==> src/rtl/csa5_chunk_sequencer.sv <==
// Wide adder that sequences 5-bit chunks, LSB first, through one shared csa_5bit.
// A carry into a chunk costs a second pass (INC) because csa_5bit has no carry-in.

module csa_5bit (
   input  logic [4:0] a,
   input  logic [4:0] b,
   output logic [4:0] sum,
   output logic       cout
);
   assign {cout, sum} = {1'b0, a} + {1'b0, b};
endmodule

// state | meaning
// IDLE  | o_ready high, adder inputs parked at 0
// ADD   | add chunk k of A and B
// INC   | add 1 to the ADD result of chunk k (incoming carry)
// DONE  | o_valid high, result held until i_ready
module csa5_chunk_sequencer #(
   parameter int OP_WIDTH = 20
) (
   input  logic                clk,
   input  logic                rst,
   input  logic                i_valid,
   output logic                o_ready,
   input  logic [OP_WIDTH-1:0] i_add_term1,
   input  logic [OP_WIDTH-1:0] i_add_term2,
   input  logic                i_cin,
   output logic                o_valid,
   input  logic                i_ready,
   output logic [OP_WIDTH-1:0] o_sum,
   output logic                o_cout,
   output logic [7:0]          o_cycles
);
   localparam int NUM_CHUNKS = OP_WIDTH / 5;
   localparam logic [3:0] K_LAST = 4'(NUM_CHUNKS - 1);

   if ((OP_WIDTH % 5) != 0 || OP_WIDTH < 5 || OP_WIDTH > 40) begin : g_bad_width
      $error("csa5_chunk_sequencer: OP_WIDTH must be a multiple of 5 in 5..40");
   end

   typedef enum logic [1:0] {IDLE, ADD, INC, DONE} state_t;

   state_t              state;
   logic [OP_WIDTH-1:0] a_q;
   logic [OP_WIDTH-1:0] b_q;
   logic [OP_WIDTH-1:0] res;
   logic [OP_WIDTH-1:0] res_next;
   logic [3:0]          k;
   logic [7:0]          cnt;
   logic                c;
   logic                tc;
   logic [4:0]          tmp;
   logic [4:0]          add_a;
   logic [4:0]          add_b;
   logic [4:0]          add_sum;
   logic                add_cout;
   logic                wb_c;

   assign o_ready = (state == IDLE) & ~rst;

   // Operands shift right on every advance, so the active chunk is always bits [4:0].
   always_comb begin
      add_a = 5'd0;
      add_b = 5'd0;
      case (state)
         ADD: begin
            add_a = a_q[4:0];
            add_b = b_q[4:0];
         end
         INC: begin
            add_a = tmp;
            add_b = 5'd1;
         end
         default: ;
      endcase
   end

   csa_5bit u_csa (
      .a    (add_a),
      .b    (add_b),
      .sum  (add_sum),
      .cout (add_cout)
   );

   // Result fills from the top; after NUM_CHUNKS writes chunk 0 sits at bits [4:0].
   if (OP_WIDTH == 5) begin : g_res_one
      assign res_next = add_sum;
   end else begin : g_res_many
      assign res_next = {add_sum, res[OP_WIDTH-1:5]};
   end

   assign wb_c = (state == INC) ? (tc | add_cout) : add_cout;

   always_ff @(posedge clk) begin
      if (rst) begin
         state    <= IDLE;
         a_q      <= '0;
         b_q      <= '0;
         res      <= '0;
         k        <= '0;
         cnt      <= '0;
         c        <= 1'b0;
         tc       <= 1'b0;
         tmp      <= '0;
         o_valid  <= 1'b0;
         o_sum    <= '0;
         o_cout   <= 1'b0;
         o_cycles <= '0;
      end else begin
         case (state)
            IDLE: begin
               if (i_valid) begin
                  a_q   <= i_add_term1;
                  b_q   <= i_add_term2;
                  c     <= i_cin;
                  k     <= '0;
                  cnt   <= '0;
                  state <= ADD;
               end
            end
            ADD, INC: begin
               cnt <= cnt + 8'd1;
               if (state == ADD && c) begin
                  tmp   <= add_sum;
                  tc    <= add_cout;
                  state <= INC;
               end else begin
                  res <= res_next;
                  c   <= wb_c;
                  if (k == K_LAST) begin
                     state    <= DONE;
                     o_valid  <= 1'b1;
                     o_sum    <= res_next;
                     o_cout   <= wb_c;
                     o_cycles <= cnt + 8'd1;
                  end else begin
                     k     <= k + 4'd1;
                     a_q   <= a_q >> 5;
                     b_q   <= b_q >> 5;
                     state <= ADD;
                  end
               end
            end
            DONE: begin
               if (i_ready) begin
                  o_valid <= 1'b0;
                  state   <= IDLE;
               end
            end
            default: state <= IDLE;
         endcase
      end
   end
endmodule

==> config.mk <==
export PLATFORM = ihp-sg13g2
export DESIGN_NAME = csa5_chunk_sequencer
export DESIGN_NICKNAME = d
export VERILOG_FILES = /design/src/rtl/csa5_chunk_sequencer.sv
export SDC_FILE = /design/constraint.sdc
export NUM_CORES = 1
export LEC_CHECK = 0
export ABC_AREA = 1
export BUFFER_PORTS_ARGS = -buffer_cell sg13g2_buf_2
export CAP_MARGIN = 20
export CORE_MARGIN = 20
export CORE_UTILIZATION = 51
export DETAILED_ROUTE_END_ITERATION = 16
export PLACE_DENSITY_LB_ADDON = 0.12
export SLEW_MARGIN = 20
export SYNTH_ARGS = -nofsm -noshare
export SYNTH_HDL_FRONTEND = slang
export SYNTH_SLANG_ARGS = --single-unit
==> constraint.sdc <==
create_clock -name clk -period 1.1 [get_ports clk]
set_input_delay 0 -clock clk [delete_from_list [all_inputs] [get_ports clk]]
set_output_delay 0 -clock clk [all_outputs]
set_load 0.02 [all_outputs]
==> results of run 1 <==
[area by class of cell]
type	count	area share
tie cells	106	0.0569
multi-input cells	356	0.254
flip-flops and latches	106	0.384
inverters	39	0.0203
clock inverters	6	0.00241
clock buffers	17	0.0290
repair buffers	257	0.253
[repair_timing]
item                                    CTS  global route
setup buffers                            25            16
resized for setup                        84            44
pin swaps                                25            30
endpoints found under the setup margin  103           107
hold buffers                             43             0
hold endpoints to repair                 48             0
[state kept, by name (all words and copies together), names as in the netlist]
register and cells:
b_q 20, o_sum 20, o_cout 1, res 15
k 4, c 1, tc 1, cnt 8
o_cycles 8, o_valid 1, a_q 20, tmp 5
state 2
[worst max-delay path, delay by kind of cell (launching register included)]
kind	cells	cell delay, ns
and+or+nand+nor	7	0.47
xor gates and xnor gates	1	0.16
AOI/OAI and AO/OA	2	0.22
buffers and inverters	1	0.12
DFF	1	0.20
[through the flow]
stage / utilization / power [mW] / instances / TNS (ns)
6_report: 0.792 / 8.84 / 887 / -11.22
5_1_grt: 0.792 / 9.13 / 887 / -19.97
4_1_cts: 0.764 / 8.73 / 876 / -10.30
3_5_place_dp: 0.657 / 6.45 / 788 / -11.04
3_3_place_gp: 0.657 / 6.43 / 788 / -8.69
2_1_floorplan: - / 6.13 / 646 / -4.52
[layer usage]
| layer | up-vias | global-route usage | wire (um) |
|---|---|---|---|
| Metal1 | 2513 | - | - |
| Metal3 | 85 | 0.116 | 7390 |
| Metal4 | 0 | 0 | 524 |
| Metal2 | 2077 | 0.227 | 11100 |
| Metal5 | - | 0 | 0 |
[worst max path at each step]
| stage | from | slack, ns | to |
|---|---|---|---|
| after floorplan | state[0] | -0.09 | a_q[3] |
| after global placement | state[1] | -0.15 | o_sum[19] |
| after detailed placement | state[0] | -0.23 | o_sum[19] |
| after CTS | state[1] | -0.17 | a_q[3] |
| after global routing | state[1] | -0.32 | k[1] |
| final | state[1] | -0.21 | o_sum[19] |
[power by group through the flow]
stage / sequential, mW / combinational (mW) / clock (mW)
after floorplan: 5.62 / 0.508 / 0
after global placement: 5.64 / 0.789 / 0
after detailed placement: 5.64 / 0.806 / 0
after CTS: 5.59 / 1.06 / 2.09
after global routing: 5.60 / 1.31 / 2.21
final: 5.59 / 1.21 / 2.04
[cell families (layout without fill, tap and decap cells)]
family,count (synthesis),count (layout)
xor gates and xnor gates,14,14
other,1,106
DFF,106,106
and+or+nand+nor,115,115
buffers and inverters,78,319
AOI/OAI and AO/OA,227,227
[placed cells by master (no fill, tap or decap), drive strengths merged, types with 6 or more instances in the layout]
cell type	count
a21oi	128
a22oi	11
buf	231
dfrbpq	106
dlygate4sd3	43
inv	45
nand2	39
nand3	6
nor2	18
nor2b	38
o21ai	88
tiehi	106
xnor2	9
==> results by group, run 1 <==
Run status
  • Status: finished, violations left
  • Failing checks: max-fanout violations, negative setup slack

Floorplan
  • Die X: around 170 um
  • Full die area: approximately 0.03 mm2
  • Row cnt: 34
  • Core area: ~0.017 mm2
  • Well Taps: 0
  • Initial Utilization: 0.532
  • Die height: 174 um
  • I/O pin count: 76

Synthesis
  • Synthesized instance count: between 500 and 600
  • Sequential area share after synthesis: 0.571
  • Synth warn: 1
  • Largest family of logic cells by synthesized area: compound AO/OA/AOI/OAI gates
  • Area of the mapped netlist: roughly 0.0091 mm2
  • Yosys reg bits: 106
  • Syn avg cell area: approximately 17 um2
  • Compound-Gate Fraction of Synth Area: 0.228
  • Most frequent cell after synthesis: a21oi_1
  • Simple-Gate Fraction of Synth Area: 0.107
  • Most frequent cells after synthesis: a21oi_1 (128), dfrbpq_1 (106), o21ai_1 (88)
  • Largest area contributor in the netlist: dfrbpq_1
  • Area contributors post-synth: dfrbpq_1 (57%), a21oi_1 (13%), o21ai_1 (8.8%)
  • Xor and xnor area share after synthesis: 0.0223
  • Post-synth top flop: dfrbpq_1
  • Yosys cell types: 24
  • Yosys top cell area share: 0.571
  • Mux cell area share after synthesis: 0

Worst hold path
  • Worst hold path depth: 6
  • Hold Crit Endpoint: cnt[0]
  • Worst hold path type: in -> reg
  • Beginning of the worst hold path: i_valid

Power and ir drop
  • Switching share of power: 0.176
  • Internal Pwr Total: 7.29 mW
  • Clock network fraction of design power: 0.231
  • LEAKAGE: 347 nW
  • Psw: between 1.5 and 2 mW
  • Peak VDD IR: ~0.012 V
  • Comb power frac: 0.137
  • Power Density: about 650 mW/mm2
  • Flop pwr share: 0.632

Detailed routing
  • DRT iter0 DRCs: between 200 and 300
  • Wire per inst: 21.4 um
  • DRC violations left: 0
  • Routed Antenna Nets: 0
  • First-pass DRT Iterations: 5
  • Final WL: between 15 and 20 mm
  • DR vias/cell: roughly 5.3
  • Vias: ~4,700

Run
  • Max_cap viols: 0

Global routing
  • Largest net degree at the start of global routing: 17
  • Total GRT Usage: 0.0825
  • Initial antenna violation count: 0
  • Vias in the first global route: 4,719
  • Gr ovfl total: 0
  • First-pass GRT wire length: 29.2 mm

STA
  • Relative slew slack: 0.904
  • Final Worst Setup Slack: -0.208 ns
  • Fin crit period: about 1.3 ns
  • Pins over their slew limit: 0
  • Clock skew: ~0.0056 ns
  • Worst Hold Slack: between 0.09 and 0.1 ns
  • Fmax achieved: about 760 MHz
  • # setup viols final: between 90 and 100
  • RSZ-0062 raised after global routing: yes
  • Endpoints failing hold: 0
  • Actual slew at the worst max-slew pin: 0.242 ns
  • Pins over their fanout limit: 1
  • Tcrit/Tclk final: 1.19

Setup path
  • Kind of critical path: reg -> reg
  • CP cell instances: buf_1, nand3_1, nand2_2, nand2_2, o21ai_1, nand2_1, nand2_2, nand2_2, nand2_2, xnor2_1, a21oi_1
  • Worst path required time: between 1 and 1.5 ns
  • Critical path endpoint category: flip-flop
  • Reg-to-reg slack, setup: -0.21 ns
  • Worst Setup Start Kind: flip-flop
  • Cell mode on critical path: nand2_2
  • Slowest-stage cell, CP: dfrbpq_2
  • Crit path DAT: roughly 1.5 ns
  • R2R depth: 11
  • Peak per-stage delay on the critical path: roughly 0.2 ns
  • Worst Path Max Fanout: 4
  • Worst R2R End: o_sum[19]
  • Critical R2R Launch: state[1]

Placement
  • Global placer's final weighted congestion: 0.530
  • Port bufs: 75
  • Area after DPL: around 0.011 mm2
  • Dpl ws: -0.226 ns
  • Detailed Place HPWL: 13.4 mm

Layout
  • Share of layout cells above drive strength 1: 0.244
  • N_diodes: 0
  • Register area: between 0.005 and 0.006 mm2
  • Multi-input gate area: about 0.0034 mm2
  • Area Overhead vs Synth: 48.7%
  • Final Instance Area: ~0.014 mm2
  • Fillers: around 650
  • Fin nets: between 900 and 1,000

Clocking
  • Clock sink count: between 100 and 150
  • Clock root buffer: buf_4
  • Max Buffers Root-to-Sink: 2
  • CTS tree: built
  • Total number of H-tree levels: 4
  • Worst-path clk slew: 0.04 ns
  • Cts bufs inserted: 17
  • Clk Latency, worst-skew pair: ~0.34 ns
(Power assumes the default switching activity.)
==> run 2: changes to the inputs <==
Settings changed: CORE_UTILIZATION 51 to 48.
==> results by group, run 2 (synthesis gave the netlist of run 1 again) <==
Worst hold path
  • Worst hold path type: in -> reg

Detailed routing
  • Wl on Metal2: about 11 mm
  • Routed Antenna Nets: 0
  • DRT iter0 DRCs: approximately 260
  • DR vias/cell: just over 5
  • Vias: between 4,000 and 5,000
  • DRC violations left: 0
  • Top Metal Used: Metal5
  • Wire per inst: approximately 21 um
  • Metal4 wire length: around 360 um
  • DR WL Metal3: between 7 and 8 mm
  • Final WL: 19.0 mm
  • First-pass DRT Iterations: 4

Placement
  • Detailed Place HPWL: 14.1 mm
  • Port bufs: 75
  • Global placer's final weighted congestion: around 0.55

Setup path
  • Worst path required time: 1.32 ns
  • Kind of critical path: reg -> reg
  • Worst Setup Start Kind: flip-flop
  • Crit path DAT: 1.55 ns
  • Critical path endpoint category: flip-flop
  • Worst Path Max Fanout: 6

STA
  • Fmax achieved: 757 MHz
  • Fin crit period: roughly 1.3 ns
  • Endpoints failing hold: 0
  • Tcrit/Tclk final: 1.20
  • Pins over their fanout limit: 1
  • Relative slew slack: 0.913
  • RSZ-0062 raised after global routing: yes
  • Worst Hold Slack: around 0.063 ns
  • Clock skew: between 0.004 and 0.005 ns
  • Final Worst Setup Slack: -0.221 ns
  • Pins over their slew limit: 0
  • Actual slew at the worst max-slew pin: between 0.2 and 0.25 ns
  • # setup viols final: a little over 100

Floorplan
  • Core area: 0.0182 mm2
  • Die height: 178 um
  • Row cnt: 35
  • Initial Utilization: 0.501
  • Full die area: 0.0316 mm2
  • Well Taps: 0
  • I/O pin count: 76
  • Die X: roughly 180 um

Layout
  • Share of layout cells above drive strength 1: 0.211
  • Layout Utilization: 0.726
  • Fin nets: between 900 and 1,000
  • N_diodes: 0
  • Most frequent cells in the layout: a21oi_1 (117), tiehi (106), dfrbpq_1 (104)
  • Register area: ~0.0052 mm2
  • Area Overhead vs Synth: 44.9%
  • Multi-input gate area: between 0.003 and 0.004 mm2
  • Commonest non-fill, non-tap cell in the layout: a21oi_1
  • Top flop regs: a_q (20), b_q (20), o_sum (20)
  • Fillers: 818

Power and ir drop
  • Peak VDD IR: between 0.015 and 0.02 V
  • LEAKAGE: roughly 410 nW
  • Power Density: 675 mW/mm2

Clocking
  • Worst-path clk slew: roughly 0.040 ns
  • Clk Latency, worst-skew pair: around 0.34 ns
  • Clock root buffer: buf_4
  • Total number of H-tree levels: 4
  • CTS tree: built
  • Clock sink count: ~110
  • Max Buffers Root-to-Sink: 2
  • Cts bufs inserted: 17

Global routing
  • Vias in the first global route: between 4,000 and 5,000
  • Initial antenna violation count: 0
  • Largest net degree at the start of global routing: 17
  • Gr ovfl total: 0
  • First-pass GRT wire length: ~30 mm
  • Total GRT Usage: 0.0816

Run status
  • Failing checks: max-fanout violations, negative setup slack
  • Status: finished, violations left

Run
  • Max_cap viols: 0
-- run 2: changes by cell type in the layout (fill, tap and decap cells not counted), sizes merged --
cell,previous run,this run
buf,231,247
dlygate4sd3,43,44
-- run 2: final cells by class --
class / count / share of cell area
Timing Repair Buffer: 265 / 0.237
Clock buffer: 26 / 0.0347
Multi-Input combinational cell: 356 / 0.254
Tie cell: 106 / 0.0583
Clock inverter: 6 / 0.00248
Inverter: 39 / 0.0200
Sequential cell: 106 / 0.394
-- run 2: routing by layer --
layer | track usage | vias up
Metal5 | 0 | -
Metal4 | 0 | 2
Metal3 | 0.118 | 67
Metal2 | 0.221 | 2037
Metal1 | - | 2533
-- run 2: worst paths after layout --
| kind | startpoint | to | slack (ns) | cells past startpoint |
|---|---|---|---|---|
| worst min register to register | o_cycles[3] | o_cycles[3] | 0.29 | 2 |
| worst max register to register | state[1] | b_q[8] | -0.22 | 14 |
| worst max-delay path | state[1] | b_q[8] | -0.22 | 14 |
| worst min-delay path | rst | tmp[4] | 0.06 | 5 |
-- run 2: power by group --
group / switching, mW / internal (mW)
clock network: 0.972 / 1.21
registers: 0.0847 / 5.50
logic: 0.531 / 0.607
-- run 2: critical path, stage by stage, from the launching register on --
cell	delay, ns
dfrbpq_2	0.20
inv_4	0.03
nand2_2	0.06
inv_4	0.04
nor2_2	0.12
inv_8	0.04
o21ai_1	0.17
inv_4	0.05
nand2_2	0.05
inv_4	0.05
buf_8	0.08
buf_16	0.07
buf_8	0.07
o21ai_1	0.10
a21oi_2	0.05
-- run 2: per-stage QoR --
step / setup slack [ns] / setup TNS (ns) / instance area, um2 / total power, mW / cells
floorplan: -0.0921 / -4.52 / 9890 / 6.13 / 646
global placement: -0.140 / -5.99 / 11300 / 6.42 / 807
detailed placement: -0.289 / -10.38 / 11300 / 6.45 / 811
CTS: -0.185 / -8.60 / 12900 / 8.83 / 900
global route: -0.303 / -20.23 / 13200 / 9.20 / 904
finish: -0.221 / -12.44 / 13200 / 8.90 / 904
-- run 2: repair_timing --
action	in CTS	in global routing
resized for setup	49	36
pin swaps	13	18
hold buffers	44	0
endpoints found under the setup margin	96	105
setup buffers	14	9
hold endpoints to repair	52	0
==> run 3: changes to the inputs <==
Settings changed: CORE_MARGIN 20 to default.
==> results by group, run 3 (synthesis gave the netlist of run 1 again) <==
STA
  • Pins over their slew limit: 0
  • Endpoints failing hold: 0
  • Final Worst Setup Slack: -0.215 ns
  • Pins over their fanout limit: 1
  • RSZ-0062 raised after global routing: yes
  • Setup Total Neg Slack: -15.75 ns
  • Actual slew at the worst max-slew pin: between 0.2 and 0.25 ns
  • Relative slew slack: 0.907
  • Tcrit/Tclk final: 1.20
  • # setup viols final: between 100 and 150
  • Fin crit period: about 1.3 ns
  • Clock skew: 0.00842 ns
  • Fmax achieved: between 700 and 800 MHz

Detailed routing
  • Wire per inst: 20.5 um
  • DRC violations left: 0
  • Wl on Metal2: between 10 and 15 mm
  • DR vias/cell: 5.16
  • Vias: 4,644
  • Routed Antenna Nets: 0
  • Final WL: roughly 18 mm
  • First-pass DRT Iterations: 4
  • DR WL Metal3: slightly above 7 mm
  • DRT iter0 DRCs: between 200 and 300
  • Metal4 wire length: a little under 600 um

Clocking
  • Cts bufs inserted: 17
  • Clk Latency, worst-skew pair: about 0.35 ns
  • CTS tree: built
  • Clock root buffer: buf_4
  • Clock sink count: between 100 and 150
  • Max Buffers Root-to-Sink: 2
  • Total number of H-tree levels: 4
  • Worst-path clk slew: approximately 0.04 ns

Setup path
  • Worst Path Max Fanout: 8
  • Crit path DAT: about 1.5 ns
  • Critical path endpoint category: flip-flop
  • Worst Setup Start Kind: flip-flop
  • Kind of critical path: reg -> reg
  • Worst path required time: 1.32 ns

Layout
  • N_diodes: 0
  • Commonest non-fill, non-tap cell in the layout: a21oi_1
  • Non-filler instance count after layout: 900
  • Top flop regs: a_q (20), b_q (20), o_sum (20)
  • Share of layout cells above drive strength 1: 0.224
  • Most frequent cells in the layout: a21oi_1 (114), tiehi (106), dfrbpq_1 (104)
  • Final Instance Area: ~0.013 mm2
  • Area Overhead vs Synth: 46.7%
  • Fin nets: about 930

Global routing
  • Total GRT Usage: 0.0855
  • Initial antenna violation count: 0
  • Gr ovfl total: 0
  • Largest net degree at the start of global routing: 17
  • First-pass GRT wire length: between 20 and 30 mm
  • Vias in the first global route: between 4,000 and 5,000

Floorplan
  • Core area: approximately 0.019 mm2
  • Well Taps: 0
  • I/O pin count: 76
  • Die X: between 150 and 200 um
  • Die height: 173 um
  • Full die area: 0.0298 mm2
  • Initial Utilization: 0.487
  • Row cnt: 36

Run status
  • Status: finished, violations left
  • Failing checks: max-fanout violations, negative setup slack

Power and ir drop
  • LEAKAGE: 438 nW
  • Flop pwr share: 0.632
  • Peak VDD IR: around 0.011 V
  • Internal Pwr Total: 7.29 mW
  • Power Density: around 660 mW/mm2
  • Comb power frac: 0.124
  • Switching share of power: 0.176
  • Psw: about 1.6 mW
  • Clock network fraction of design power: 0.244

Placement
  • Port bufs: 75
  • Detailed Place HPWL: around 13 mm
  • Area after DPL: between 0.01 and 0.015 mm2
  • Global placer's final weighted congestion: between 0.5 and 0.6
  • Placed instance count: between 700 and 800

Run
  • Max_cap viols: 0

Worst hold path
  • Worst hold path type: in -> reg
==> run 3: cell types whose count changed in the layout (fill, tap and decap cells not counted), moves of 3 or more <==
cell	delta
a21oi_2	+3
buf_2	+3
inv_4	-3
nand2_1	-6
buf_4	-10
nand2_2	+6
buf_8	+3
buf_1	-3
a21oi_1	-3
buf_16	+4
==> run 3: layer usage <==
| metal | GRT usage | part of all wire |
|---|---|---|
| Metal2 | 0.233 | 0.58 |
| Metal3 | 0.120 | 0.39 |
| Metal4 | 0.00153 | 0.031 |
| Metal5 | 0 | 0 |
==> run 3: critical path, stage by stage (launching register included) <==
cell	delay (ns)
dfrbpq_2	0.20
inv_4	0.04
nand2_2	0.07
inv_4	0.04
nor2_2	0.12
inv_8	0.04
o21ai_1	0.17
buf_2	0.13
buf_2	0.07
nor2_2	0.04
buf_8	0.09
a22oi_1	0.10
nor2_1	0.06
==> run 3: final cells by class <==
type | instances | area [um2]
inverters | 39 | 272
tie cells | 106 | 769
fillers | 867 | 5330
multi-input cells | 356 | 3410
repair buffers | 261 | 3220
clock inverters | 6 | 32.7
clock buffers | 26 | 457
flip-flops and latches | 106 | 5200
==> run 3: power by group through the flow <==
stage / Clock, mW / Combinational (mW) / Sequential [mW]
3_5_place_dp: 0 / 0.795 / 5.65
5_1_grt: 2.36 / 1.20 / 5.60
2_1_floorplan: 0 / 0.508 / 5.62
6_report: 2.15 / 1.10 / 5.59
3_3_place_gp: 0 / 0.777 / 5.64
4_1_cts: 2.22 / 0.985 / 5.59
==> run 3: final timing paths <==
path,from,to,slack (ns),cells past startpoint
worst max-delay path,state[1],b_q[16],-0.21,12
worst min-delay path,i_valid,cnt[0],0.05,5
worst max register to register,state[1],b_q[16],-0.21,12
worst min register to register,res[8],o_sum[3],0.29,2
==> run 3: timing repair <==
action	in CTS	in global routing
setup endpoints to repair	103	106
endpoints found under the hold margin	44	0
hold buffers	43	0
resized for setup	50	53
pin swaps	20	27
setup buffers	24	18
==> run 3: through the flow <==
step | total power [mW] | hold WS (ns) | worst slack (ns) | util
final | 8.84 | 0.0530 | -0.215 | 0.715
after detailed placement | 6.44 | 0.177 | -0.256 | 0.599
after CTS | 8.79 | 0.0598 | -0.203 | 0.685
after floorplan | 6.13 | 0.138 | -0.0921 | -
after global placement | 6.42 | 0.177 | -0.196 | 0.599
after global routing | 9.16 | 0.0581 | -0.309 | 0.715
